===== src/rtl/iter_branch_cmp_if.sv =====
// rtl/iter_branch_cmp_if.sv - request/result bundle for the iterative branch comparator
interface iter_branch_cmp_if #(
    parameter int WIDTH = 32
);
    logic             start;
    logic             flush;
    logic [WIDTH-1:0] srcA;
    logic [WIDTH-1:0] srcB;
    logic [3:0]       cmpOp;
    logic             busy;
    logic             done;
    logic             branch;

    modport master (
        output start, flush, srcA, srcB, cmpOp,
        input  busy, done, branch
    );

    modport slave (
        input  start, flush, srcA, srcB, cmpOp,
        output busy, done, branch
    );
endinterface


===== src/rtl/iter_branch_cmp.sv =====
// rtl/iter_branch_cmp.sv - slice-serial branch comparator, MSB slice first, optional early exit
module iter_branch_cmp #(
    parameter int WIDTH = 32,
    parameter int SLICE = 8,
    parameter int EARLY = 1
) (
    input  logic           clk,
    input  logic           reset,
    iter_branch_cmp_if.slave bus
);
    localparam int NSLICE = WIDTH / SLICE;
    localparam int CW     = (NSLICE > 1) ? $clog2(NSLICE) : 1;

    typedef enum logic {IDLE, RUN} state_t;

    state_t           state_q, state_d;
    logic [CW-1:0]    cnt_q, cnt_d;
    logic             eq_q, eq_d;
    logic             lt_q, lt_d;
    logic [WIDTH-1:0] a_q, a_d;
    logic [WIDTH-1:0] b_q, b_d;
    logic [3:0]       op_q, op_d;
    logic             sgn_q, sgn_d;
    logic             branch_q, branch_d;
    logic             done_q, done_d;

    logic [WIDTH-1:0] a_eff, b_eff;
    logic [SLICE-1:0] slice_a, slice_b;
    logic             diff, eq_n, lt_n, valid_op, finish, accept;

    function automatic logic branch_fn(input logic [3:0] op, input logic eq, input logic lt);
        case (op)
            4'd1:    branch_fn = eq;
            4'd2:    branch_fn = !eq;
            4'd3:    branch_fn = lt | eq;
            4'd4:    branch_fn = !lt & !eq;
            4'd5:    branch_fn = lt;
            4'd6:    branch_fn = !lt;
            4'd7:    branch_fn = lt;
            4'd8:    branch_fn = lt;
            4'd9:    branch_fn = !lt;
            4'd10:   branch_fn = !lt;
            default: branch_fn = 1'b0;
        endcase
    endfunction

    always_ff @(posedge clk or posedge reset) begin
        if (reset) begin
            state_q  <= IDLE;
            cnt_q    <= '0;
            eq_q     <= 1'b0;
            lt_q     <= 1'b0;
            a_q      <= '0;
            b_q      <= '0;
            op_q     <= '0;
            sgn_q    <= 1'b0;
            branch_q <= 1'b0;
            done_q   <= 1'b0;
        end else begin
            state_q  <= state_d;
            cnt_q    <= cnt_d;
            eq_q     <= eq_d;
            lt_q     <= lt_d;
            a_q      <= a_d;
            b_q      <= b_d;
            op_q     <= op_d;
            sgn_q    <= sgn_d;
            branch_q <= branch_d;
            done_q   <= done_d;
        end
    end

    // Flipping the sign bit turns a signed compare into an unsigned one; it only lands in the top slice.
    always_comb begin
        a_eff            = a_q;
        b_eff            = b_q;
        a_eff[WIDTH-1]   = a_q[WIDTH-1] ^ sgn_q;
        b_eff[WIDTH-1]   = b_q[WIDTH-1] ^ sgn_q;
        slice_a          = a_eff[int'(cnt_q)*SLICE +: SLICE];
        slice_b          = b_eff[int'(cnt_q)*SLICE +: SLICE];
        diff             = (slice_a != slice_b);
        eq_n             = eq_q;
        lt_n             = lt_q;
        if (eq_q && diff) begin
            eq_n = 1'b0;
            lt_n = (slice_a < slice_b);
        end
        // Reserved opcodes always run the full latency.
        valid_op = (op_q <= 4'd10);
        finish   = (cnt_q == '0) || ((EARLY != 0) && valid_op && eq_q && diff);
        accept   = bus.start && !bus.flush;
    end

    always_comb begin
        state_d = state_q;
        case (state_q)
            IDLE:    if (accept) state_d = RUN;
            RUN:     if (bus.flush || finish) state_d = IDLE;
            default: state_d = IDLE;
        endcase
    end

    always_comb begin
        cnt_d    = cnt_q;
        eq_d     = eq_q;
        lt_d     = lt_q;
        a_d      = a_q;
        b_d      = b_q;
        op_d     = op_q;
        sgn_d    = sgn_q;
        branch_d = branch_q;
        done_d   = 1'b0;
        if (state_q == IDLE) begin
            if (accept) begin
                a_d   = bus.srcA;
                b_d   = (bus.cmpOp >= 4'd3 && bus.cmpOp <= 4'd6) ? '0 : bus.srcB;
                op_d  = bus.cmpOp;
                sgn_d = (bus.cmpOp >= 4'd3 && bus.cmpOp <= 4'd7) || (bus.cmpOp == 4'd9);
                cnt_d = CW'(NSLICE - 1);
                eq_d  = 1'b1;
                lt_d  = 1'b0;
            end
        end else if (!bus.flush) begin
            eq_d = eq_n;
            lt_d = lt_n;
            if (finish) begin
                branch_d = branch_fn(op_q, eq_n, lt_n);
                done_d   = 1'b1;
            end else begin
                cnt_d = cnt_q - CW'(1);
            end
        end
    end

    always_comb begin
        bus.busy   = (state_q == RUN);
        bus.done   = done_q;
        bus.branch = branch_q;
    end
endmodule


===== src/flat_wrapper.sv =====
// flat-port wrapper written by rule: the top's interface ports become plain ports
module iter_branch_cmp_flat 
#(
    parameter int WIDTH = 32,
    parameter int SLICE = 8,
    parameter int EARLY = 1
)
  (clk, reset, bus_start, bus_flush, bus_srcA, bus_srcB, bus_cmpOp, bus_busy, bus_done, bus_branch);
  iter_branch_cmp_if #(.WIDTH(WIDTH)) bus_i ();
  input  logic clk;
  input  logic reset;
  input wire logic [$bits(bus_i.start)-1:0] bus_start;
  input wire logic [$bits(bus_i.flush)-1:0] bus_flush;
  input wire logic [$bits(bus_i.srcA)-1:0] bus_srcA;
  input wire logic [$bits(bus_i.srcB)-1:0] bus_srcB;
  input wire logic [$bits(bus_i.cmpOp)-1:0] bus_cmpOp;
  output wire logic [$bits(bus_i.busy)-1:0] bus_busy;
  output wire logic [$bits(bus_i.done)-1:0] bus_done;
  output wire logic [$bits(bus_i.branch)-1:0] bus_branch;
  assign bus_i.start = bus_start;
  assign bus_i.flush = bus_flush;
  assign bus_i.srcA = bus_srcA;
  assign bus_i.srcB = bus_srcB;
  assign bus_i.cmpOp = bus_cmpOp;
  assign bus_busy = bus_i.busy;
  assign bus_done = bus_i.done;
  assign bus_branch = bus_i.branch;
  iter_branch_cmp #(.WIDTH(WIDTH), .SLICE(SLICE), .EARLY(EARLY)) u_core (.clk(clk), .reset(reset), .bus(bus_i));
endmodule

===== config.mk =====
export PLATFORM = ihp-sg13g2
export DESIGN_NAME = iter_branch_cmp_flat
export DESIGN_NICKNAME = d
export VERILOG_FILES = /design/src/rtl/iter_branch_cmp_if.sv /design/src/rtl/iter_branch_cmp.sv /design/src/flat_wrapper.sv
export SDC_FILE = /design/constraint.sdc
export NUM_CORES = 1
export LEC_CHECK = 0
export BUFFER_PORTS_ARGS = -buffer_cell sg13g2_buf_2
export CORE_MARGIN = 20
export CORE_UTILIZATION = 60
export DETAILED_ROUTE_END_ITERATION = 8
export GPL_TIMING_DRIVEN = 0
export HOLD_SLACK_MARGIN = 0.1
export PLACE_DENSITY = 0.87
export SLEW_MARGIN = 20
export SYNTH_ARGS = -nofsm -noshare
export SYNTH_HDL_FRONTEND = slang
export SYNTH_SLANG_ARGS = --single-unit

===== constraint.sdc =====
create_clock -name clk -period 3.8 [get_ports clk]
set_clock_uncertainty 0.2 [all_clocks]
set_input_delay 0.76 -clock clk [delete_from_list [all_inputs] [get_ports clk]]
set_output_delay 0.76 -clock clk [all_outputs]
set_load 0.01 [all_outputs]

After elaboration in Yosys (flattened, before gate mapping)
Cells that the tools add are included. W data, S select, Z words.

Bits of input ports: 72. Output and inout bits: 3. Bits in registers: 76.

Order comparisons: 5. Shift-type cells: 2. Multiplexer cells: 20. Equal/unequal tests: 14. Add/sub/neg operators: 1. Bitwise logic cells: 6. Reductions and logical operators: 20.

Operators with widths (count): $shiftx A32 B6 Y8 (2); $mux W32 (1); $eq A4 B3 Y1 const B (4); $eq A4 B4 Y1 const B (4); $mux W1 (13); $eq A4 B2 Y1 const B (2); $le A4 B3 Y1 const B (2); $lt A8 B8 Y1 (1); $mux W2 (4); $ne A8 B8 Y1 (1); $logic_and A1 B1 Y1 (6); $pmux W1 S6 (1); $reduce_and A3 Y1 (2); $reduce_or A3 Y1 (2); $eq A4 B1 Y1 const B (1); $ge A4 B2 Y1 const B (1); $le A4 B4 Y1 const B (1); $ne A2 B2 Y1 const B (2); $reduce_and A2 Y1 (2); $logic_not A1 Y1 (3); $logic_or A1 B1 Y1 (3); $logic_not A2 Y1 (1); $not A1 Y1 (2); $pmux W1 S2 (1); 5 further kinds (6).

Longest topological paths before layout
Gate-level depths: netlist (run 1).

Depth after elaboration: 8. Gate-level depth with buffers: 11. Gate-level depth less buffers: 9.

Worst setup path before layout (run 1)
OpenSTA, ideal clock, no wires.

Kind: input to register. From: input bus_start. To: register u_core.a_q[15]. Data required time: 3478 ps. Stages on the path: 5. Arrival time: 1594 ps. Slack: 1884 ps. Cell sequence: nor2b_1 nor2b_1 buf_1 buf_1 mux2_1.

Longest elaborated chain between the ends: 2.

RTL lines: start, declared (line flat_wrapper.sv:12) `input wire logic [$bits(bus_i.start)-1:0] bus_start;`; $logic_and A1 B1 Y1 (line iter_branch_cmp.sv:91) `accept = bus.start && !bus.flush;`; $reduce_and A2 Y1 (no source line); end signal, assigned (line iter_branch_cmp.sv:53) `a_q <= '0;`; end signal, assigned (line iter_branch_cmp.sv:64) `a_q <= a_d;`; end, declared (line iter_branch_cmp.sv:20) `logic [WIDTH-1:0] a_q, a_d;`.

No other way between the ends. A chain may end at the register's enable or synchronous reset.

Worst setup path in the final report (run 1)
From: register u_core.cnt_q[0]. To: register u_core.cnt_q[0].

Longest elaborated chain between the ends: 6. Elaborated cells between the ends (all ways): 12. Classes of those cells: 1 x add/sub; 2 x eq/ne; 2 x shift; 3 x mux; 4 x reduce/logical.

RTL lines: start, declared (line iter_branch_cmp.sv:17) `logic [CW-1:0] cnt_q, cnt_d;`; start signal, assigned (line iter_branch_cmp.sv:61) `cnt_q <= cnt_d;`; $shiftx A32 B6 Y8 (on tied branches) (line iter_branch_cmp.sv:79, iter_branch_cmp.sv:80); $ne A8 B8 Y1 (line iter_branch_cmp.sv:81) `diff = (slice_a != slice_b);`; $logic_and A1 B1 Y1 (line iter_branch_cmp.sv:90) `finish = (cnt_q == '0) || ((EARLY != 0) && valid_op && eq_q && diff);`; $logic_or A1 B1 Y1 (line iter_branch_cmp.sv:90); $ne A2 B2 Y1 (no source line); $reduce_and A3 Y1 (no source line).

Several ways; a longest one is shown, not always the timed one. The select of a mux whose other input is x is not followed.

==> results of run 1 <==
-- area by class of cell --
| class | instances | share of cell area [%] |
|---|---|---|
| multi-input cells | 188 | 32.6 |
| clock inverters | 4 | 0.268 |
| flip-flops and latches | 76 | 45.9 |
| plain buffers | 16 | 2.55 |
| repair buffers | 103 | 10.9 |
| inverters | 44 | 3.00 |
| clock buffers | 17 | 4.83 |
-- logic make-up after synthesis --
kind of cell / after synthesis / share of synthesized area, %
compound gates: 63 / 9.73
buf+inv: 60 / 6.60
flops: 76 / 54.6
simple gates: 65 / 8.55
xor+xnor: 4 / 0.852
mux: 56 / 19.6
-- registers in the layout (all words and copies together) (netlist names) --
name and count:
u_core.bus.busy 1, u_core.a_q 32, u_core.bus.done 1, u_core.b_q 32, u_core.eq_q 1, u_core.bus.branch 1
u_core.lt_q 1, u_core.cnt_q 2, u_core.op_q 4, u_core.sgn_q 1
-- path summary, 6_finish.rpt --
path,end,depth (start not counted),slack (ps),from
setup / recovery,u_core.cnt_q[0]$_DFFE_PP0P_,13,700,u_core.cnt_q[0]$_DFFE_PP0P_
hold / removal,u_core.bus.branch$_DFFE_PP0P_,2,90,u_core.bus.branch$_DFFE_PP0P_
setup reg to reg,u_core.cnt_q[0]$_DFFE_PP0P_,13,700,u_core.cnt_q[0]$_DFFE_PP0P_
hold reg to reg,u_core.bus.branch$_DFFE_PP0P_,2,90,u_core.bus.branch$_DFFE_PP0P_
max in group asynchronous,u_core.a_q[25]$_DFFE_PP0P_,5,2310,reset
min in group asynchronous,u_core.b_q[19]$_DFFE_PP0P_,3,680,reset
-- metal layers --
metal   vias to the layer above  GRT usage, %  share of wire, %
Metal5                        -             0                 0
Metal4                        0             0               3.9
Metal3                       81          14.6                45
Metal2                     1380          24.2                51
Metal1                     1484             -                 -
-- tightest hold or removal path, cell delays in order, from the launching register on --
cell and delay [ps]:
dfrbpq_1 170, inv_1 30, a22oi_1 50
-- where the power goes --
group          total, mW  switching, mW  internal [mW]
combinational      0.525          0.226          0.298
clock              0.526          0.206          0.320
sequential          1.33         0.0659           1.27
total               2.38          0.498           1.88
-- through the flow --
step	total power, mW	cell area, sq um	cells
floorplan	1.71	6810	324
global placement	1.82	7490	398
detailed placement	1.86	7700	427
CTS	2.38	8110	448
global route	2.46	8110	448
finish	2.38	8110	448
-- placed cells by master (no fill, tap or decap) --
| cell | synthesis | layout |
|---|---|---|
| a21o_1 | 2 | 2 |
| a21oi_1 | 8 | 8 |
| a221oi_1 | 3 | 3 |
| a22oi_1 | 38 | 38 |
| and2_1 | 1 | 1 |
| and3_1 | 1 | 1 |
| buf_1 | 12 | 41 |
| buf_16 | 2 | 2 |
| buf_2 | 0 | 74 |
| buf_4 | 2 | 3 |
| buf_8 | 0 | 16 |
| dfrbpq_1 | 76 | 76 |
| inv_1 | 42 | 46 |
| inv_2 | 2 | 2 |
| mux2_1 | 39 | 39 |
| mux2_2 | 1 | 1 |
| mux4_1 | 16 | 16 |
| nand2_1 | 10 | 10 |
| nand2b_1 | 17 | 17 |
| nand3_1 | 2 | 2 |
| nand4_1 | 4 | 4 |
| nor2_1 | 7 | 7 |
| nor2_2 | 2 | 2 |
| nor2b_1 | 11 | 11 |
| nor3_1 | 7 | 7 |
| nor4_1 | 1 | 1 |
| o21ai_1 | 12 | 12 |
| or2_2 | 1 | 1 |
| or4_1 | 1 | 1 |
| xnor2_1 | 3 | 3 |
| xor2_1 | 1 | 1 |
==> impl_summary.txt, run 1 <==
----------------------------------------------------
[Outcome]
  Status ... finished, violations left
  Violated checks ... max-fanout violations

[Route]
  Per-cell routed wire length ... between 30 and 40 microns
  Final WL ... 14400 microns
  Number of search-and-repair iterations in the first detailed-routing pass ... 4
  WL Metal4 ... ~570 microns
  Vias per cell ... about 6.6
  Detailed-routing wirelength on Metal2 ... 7410 microns
  Initial DRC Count ... 176
  Total Metal3 wirelength after detailed routing ... ~6500 microns
  Residual DRC ... 0
  Via count ... 2945
  Number of nets still failing antenna checks after routing ... 0

[Setup path]
  Critical path startpoint category ... flop
  Setup crit end kind ... flop
  Delay-heaviest family, CP ... buffers and inverters
  Worst endpoint required time ... between 3000 and 4000 ps
  Peak per-stage delay on the critical path ... roughly 370 ps
  Arrival time reported for the critical path endpoint ... roughly 3100 ps
  Crit-path slowest cell ... buf_1
  Critical-path cell list ... buf_16 -> buf_1 -> buf_16 -> buf_1 -> mux4_1 -> nor2b_1 -> nor4_1 -> nand4_1 -> nor2_2 -> nor2_2 -> a22oi_1 -> mux2_1 -> a22oi_1
  Worst setup path class ... reg2reg
  Highest fanout seen on the critical path ... 8
  Buffers & Inverters on Critical Path ... 4

[Global route]
  First-pass GRT wire length ... between 20000 and 25000 microns
  Number of antenna violations at the first check in global routing ... 0
  Largest net degree at the start of global routing ... 17
  Total grt overflow ... 0
  Via count of the first global-routing pass ... just over 3000
  Global router's overall resource usage ... under 10%

[Die]
  Number of well-tap cells placed ... 0
  Die width ... 147 microns
  Std cell rows ... 27
  Overall die area ... 21500 sq um
  Core outline area ... ~11000 sq um
  Die boundary height ... between 100 and 150 microns
  Boundary pin count ... between 70 and 80
  Initial standard-cell utilization of the core ... roughly 63%

[Finish]
  Diode insertion count for antenna repair ... 0
  FILL cells ... 437
  Layout overhead on the synthesized area ... 19.0%
  Combined area of the multi-input logic cells ... around 2600 sq um
  Utilization after layout ... approximately 75%
  Footprint of the flip-flops and latches ... 3720 sq um
  Nets ... about 520
  Ratio of cells with drive above 1 in the final layout ... between 20% and 30%

[CTS]
  Maximum root-to-sink buffer count ... 2
  CTS HTree Levels ... 4
  Quantity of gates resized following cts ... 0
  Post-CTS Setup Repair Bufs ... 0
  Clock Latency Late Sink ... 330 ps
  Clock Root Buffer ... buf_4
  Clk sinks ... 76
  CTS buffer count ... 17
  CTS clk-pin slew, worst paths ... about 30 ps
  TritonCTS clock tree ... done
  Post-CTS Hold Buffers ... 0

[STA]
  Part of the cycle the worst path needs ... roughly 80%
  Final worst-path setup slack ... between 700 and 800 ps
  Number of max-fanout violations in the final report ... 1
  Maximum achievable frequency ... around 320 MHz
  Post-route minimum period ... about 3100 ps
  Unrepaired setup endpoints after global routing ... false
  Slew at the pin closest to its max-slew limit ... approximately 460 ps
  Worst hold margin ... about 95 ps
  Final TNS setup ... 0 ps
  Total count of max-transition violations in the final report ... 0
  Headroom to the max-slew limit ... 81.5%
  Setup violation total in the final timing report ... 0
  Count of final hold-check violations ... 0

[Synth]
  Yosys warns ... 1
  Largest cells by area after synthesis ... dfrbpq_1 (55%), mux2_1 (10%), mux4_1 (8.9%)
  Main synth FF type ... dfrbpq_1
  Share of synthesized area occupied by flip-flops and latches ... between 50 and 60%
  Number of storage elements in the synthesis netlist ... 76
  Post-synth top cells ... dfrbpq_1 (76), inv_1 (42), mux2_1 (39), a22oi_1 (38), nand2b_1 (17)
  Post-synthesis instance area ... about 6800 sq um
  Syn nets ... between 300 and 400
  Number of standard cells after synthesis ... 324
  Unique cell type count in the Yosys netlist ... 29
  Most common cell in the netlist ... dfrbpq_1
  Post-synth top area share ... 54.6%
  Mean instance size in the synthesized netlist ... about 21 sq um
  Post-synthesis cell type with the largest combined area ... dfrbpq_1

[Place]
  HPWL Detailed ... around 11000 microns
  Port Buffer Count ... 74
  Weighted congestion at the end of routability-driven global placement ... roughly 0.54
  Post-place setup slack ... between 700 and 800 ps

[Pwr]
  Worst VDD drop ... between 2 and 3 mV
  Leakage component of the power ... between 200 and 250 nW
  Power density normalized to cell area ... around 300 nW/um^2

[Job]
  Max Cap Viol ... 0

[Worst hold path]
  Path class of the lowest-slack min-delay path ... reg2reg

----------------------------------------------------
(Power assumes the default switching activity.)
==> inputs of run 2 (changes only) <==
--- a/config.mk
+++ b/config.mk
@@ -7,11 +7,11 @@
 export LEC_CHECK = 0
 export BUFFER_PORTS_ARGS = -buffer_cell sg13g2_buf_2
 export CORE_MARGIN = 20
-export CORE_UTILIZATION = 60
+export CORE_UTILIZATION = 56
 export DETAILED_ROUTE_END_ITERATION = 8
 export GPL_TIMING_DRIVEN = 0
 export HOLD_SLACK_MARGIN = 0.1
-export PLACE_DENSITY = 0.87
+export PLACE_DENSITY = 0.82
 export SLEW_MARGIN = 20
 export SYNTH_ARGS = -nofsm -noshare
 export SYNTH_HDL_FRONTEND = slang
==> constraint.sdc (replaced) <==
create_clock -name clk -period 3.02 [get_ports clk]
set_clock_uncertainty 0.2 [all_clocks]
set_input_delay 0.604 -clock clk [delete_from_list [all_inputs] [get_ports clk]]
set_output_delay 0.604 -clock clk [all_outputs]
set_load 0.01 [all_outputs]
==> impl_summary.txt, run 2 (same netlist as run 1, synthesis figures left out) <==
----------------------------------------------------
[Die]
  Die boundary height ... 150 microns (+2.6%)
  Core outline area ... 11600 sq um (+7.5%)
  Overall die area ... 22600 sq um (+5.2%)
  Number of well-tap cells placed ... 0 (unchanged)
  Die width ... 150 microns (+2.6%)
  Std cell rows ... 28 (+3.7%)
  Initial standard-cell utilization of the core ... 58.6% (-4.4 points)
  Boundary pin count ... 75 (unchanged)

[Global route]
  First-pass GRT wire length ... 21500 microns (-1.4%)
  Global router's overall resource usage ... 8.99% (-0.41 points)
  Via count of the first global-routing pass ... 2983 (-1.9%)
  Largest net degree at the start of global routing ... 17 (unchanged)
  Total grt overflow ... 0 (unchanged)
  Number of antenna violations at the first check in global routing ... 0 (unchanged)

[Route]
  Initial DRC Count ... 208 (+18%)
  WL Metal4 ... 476 microns (-16%)
  Detailed-routing wirelength on Metal2 ... 7450 microns (+0.53%)
  Highest signal layer in the routed design ... Metal4
  Final WL ... 14400 microns (-0.64%)
  Vias per cell ... 6.39 (-2.8%)
  Residual DRC ... 0 (unchanged)
  Per-cell routed wire length ... 32.0 microns (-0.87%)
  Number of search-and-repair iterations in the first detailed-routing pass ... 4 (unchanged)
  Via count ... 2868 (-2.6%)
  Number of nets still failing antenna checks after routing ... 0 (unchanged)
  Total Metal3 wirelength after detailed routing ... 6420 microns (-0.63%)

[Place]
  Placed cells ... 428 (+0.23%)
  Port Buffer Count ... 74 (unchanged)
  HPWL Detailed ... 11200 microns (-2.3%)
  Weighted congestion at the end of routability-driven global placement ... 0.551 (+1.6%)

[Finish]
  Nets ... 519 (+0.19%)
  Highest-count cells in the layout ignoring fill and taps ... buf_2 (76), dfrbpq_1 (76), inv_1 (46)
  Footprint of the flip-flops and latches ... 3720 sq um (unchanged)
  Utilization after layout ... 69.8% (-5.1 points)
  Largest registers ... u_core.a_q x32, u_core.b_q x32, u_core.op_q x4
  Diode insertion count for antenna repair ... 0 (unchanged)
  FILL cells ... 518 (+19%)
  Combined area of the multi-input logic cells ... 2640 sq um (unchanged)
  Layout overhead on the synthesized area ... 19.2%
  Final non-filler cell total ... 449 (+0.22%)
  Ratio of cells with drive above 1 in the final layout ... 22.9% (+0.40 points)

[STA]
  Post-route minimum period ... 2730 ps (-369 ps)
  Count of final hold-check violations ... 0 (unchanged)
  Unrepaired setup endpoints after global routing ... false
  Maximum achievable frequency ... 366 MHz (+14%)
  Number of max-fanout violations in the final report ... 1 (unchanged)
  Headroom to the max-slew limit ... 87.7% (+6.2 points)
  Part of the cycle the worst path needs ... 90.4% (+8.8 points)
  Setup violation total in the final timing report ... 0 (unchanged)
  Total count of max-transition violations in the final report ... 0 (unchanged)
  Slew at the pin closest to its max-slew limit ... 309 ps (-155 ps)

[CTS]
  CTS clk-pin slew, worst paths ... 30 ps (about the same)
  Post-CTS Hold Buffers ... 0 (unchanged)
  CTS buffer count ... 17 (unchanged)
  CTS HTree Levels ... 4 (unchanged)
  Clk sinks ... 76 (unchanged)
  Maximum root-to-sink buffer count ... 2 (unchanged)
  Clock Root Buffer ... buf_4
  Quantity of gates resized following cts ... 1 (+1)
  TritonCTS clock tree ... done
  Clock Latency Late Sink ... 340 ps (about the same)
  Post-CTS Setup Repair Bufs ... 0 (unchanged)

[Pwr]
  Worst VDD drop ... 3.80 mV (+31%)
  Power density normalized to cell area ... 369 nW/um^2 (+26%)
  Leakage component of the power ... 278 nW (+19%)

[Setup path]
  Critical path startpoint category ... flop
  Worst reg2reg path endpoint ... u_core.cnt_q[0]$_DFFE_PP0P_
  Worst endpoint required time ... 3030 ps (-770 ps)
  Worst setup path class ... reg2reg
  Highest fanout seen on the critical path ... 8 (unchanged)
  Number of cells on the worst reg-to-reg path ... 13 (unchanged)
  Setup slack of the worst register-to-register path ... 290 ps (-410 ps)
  Reg-to-reg critical path startpoint ... u_core.cnt_q[0]$_DFFE_PP0P_
  Setup crit end kind ... flop
  Arrival time reported for the critical path endpoint ... 2740 ps (-360 ps)

[Worst hold path]
  Path class of the lowest-slack min-delay path ... reg2reg
  Hold Path End ... u_core.bus.branch$_DFFE_PP0P_
  Worst Min Path Start ... u_core.bus.branch$_DFFE_PP0P_
  Hold-critical path depth ... 2 (unchanged)

[Job]
  Max Cap Viol ... 0 (unchanged)

[Outcome]
  Status ... finished, violations left
  Violated checks ... max-fanout violations

----------------------------------------------------
## run 2: cell types whose count changed in the layout (fill, tap and decap cells not counted), sizes merged
cell	change
buf	+1
## run 2: final cells by class
class                           instances  area share (%)
Sequential cell                        76            45.8
Multi-Input combinational cell        188            32.5
Timing Repair Buffer                  104            11.0
Clock buffer                           17            4.83
Inverter                               44            2.99
Buffer                                 16            2.55
Clock inverter                          4           0.268
## run 2: where the power goes
group	switching (mW)	internal, mW
logic	0.283	0.374
registers	0.0822	1.59
clock network	0.262	0.403
total	0.627	2.37
## run 2: worst max path at each step
stage | start | endpoint | slack [ps] | cells past startpoint
finish | u_core.cnt_q[0]$_DFFE_PP0P_ | u_core.cnt_q[0]$_DFFE_PP0P_ | 290 | 13
global route | u_core.cnt_q[0]$_DFFE_PP0P_ | u_core.cnt_q[0]$_DFFE_PP0P_ | 150 | 13
CTS | u_core.cnt_q[0]$_DFFE_PP0P_ | u_core.cnt_q[0]$_DFFE_PP0P_ | 170 | 13
detailed placement | u_core.cnt_q[0]$_DFFE_PP0P_ | u_core.cnt_q[0]$_DFFE_PP0P_ | -1 | 13
global placement | reset | u_core.bus.done$_DFF_PP0_ | 200 | 2
floorplan | reset | u_core.a_q[0]$_DFFE_PP0P_ | 690 | 1
## run 2: metrics by stage
stage / hold slack [ps] / TNS (ps) / area (sq um) / power [mW] / setup slack (ps)
finish: 97.9 / 0 / 8120 / 3.00 / 291
global route: 131 / 0 / 8120 / 3.11 / 150
CTS: 101 / 0 / 8120 / 3.00 / 171
detailed placement: 89.9 / -1.36 / 7700 / 2.33 / -1.36
global placement: 90.0 / 0 / 7490 / 2.29 / 198
floorplan: 87.7 / 0 / 6810 / 2.16 / 687
## run 2: layer usage
metal   up-vias  track usage, %
Metal5        -               0
Metal4        0           0.125
Metal3       78            14.3
Metal2     1310            22.5
Metal1     1480               -
## run 2: critical path: stages (launching register included)
cell and delay, ps:
dfrbpq_1 220, buf_16 100, buf_2 220, buf_16 140, buf_2 200, mux4_1 320
nor2b_1 100, nor4_1 130, nand4_1 200, nor2_2 180, nor2_2 70, a22oi_1 220
mux2_1 220, a22oi_1 80
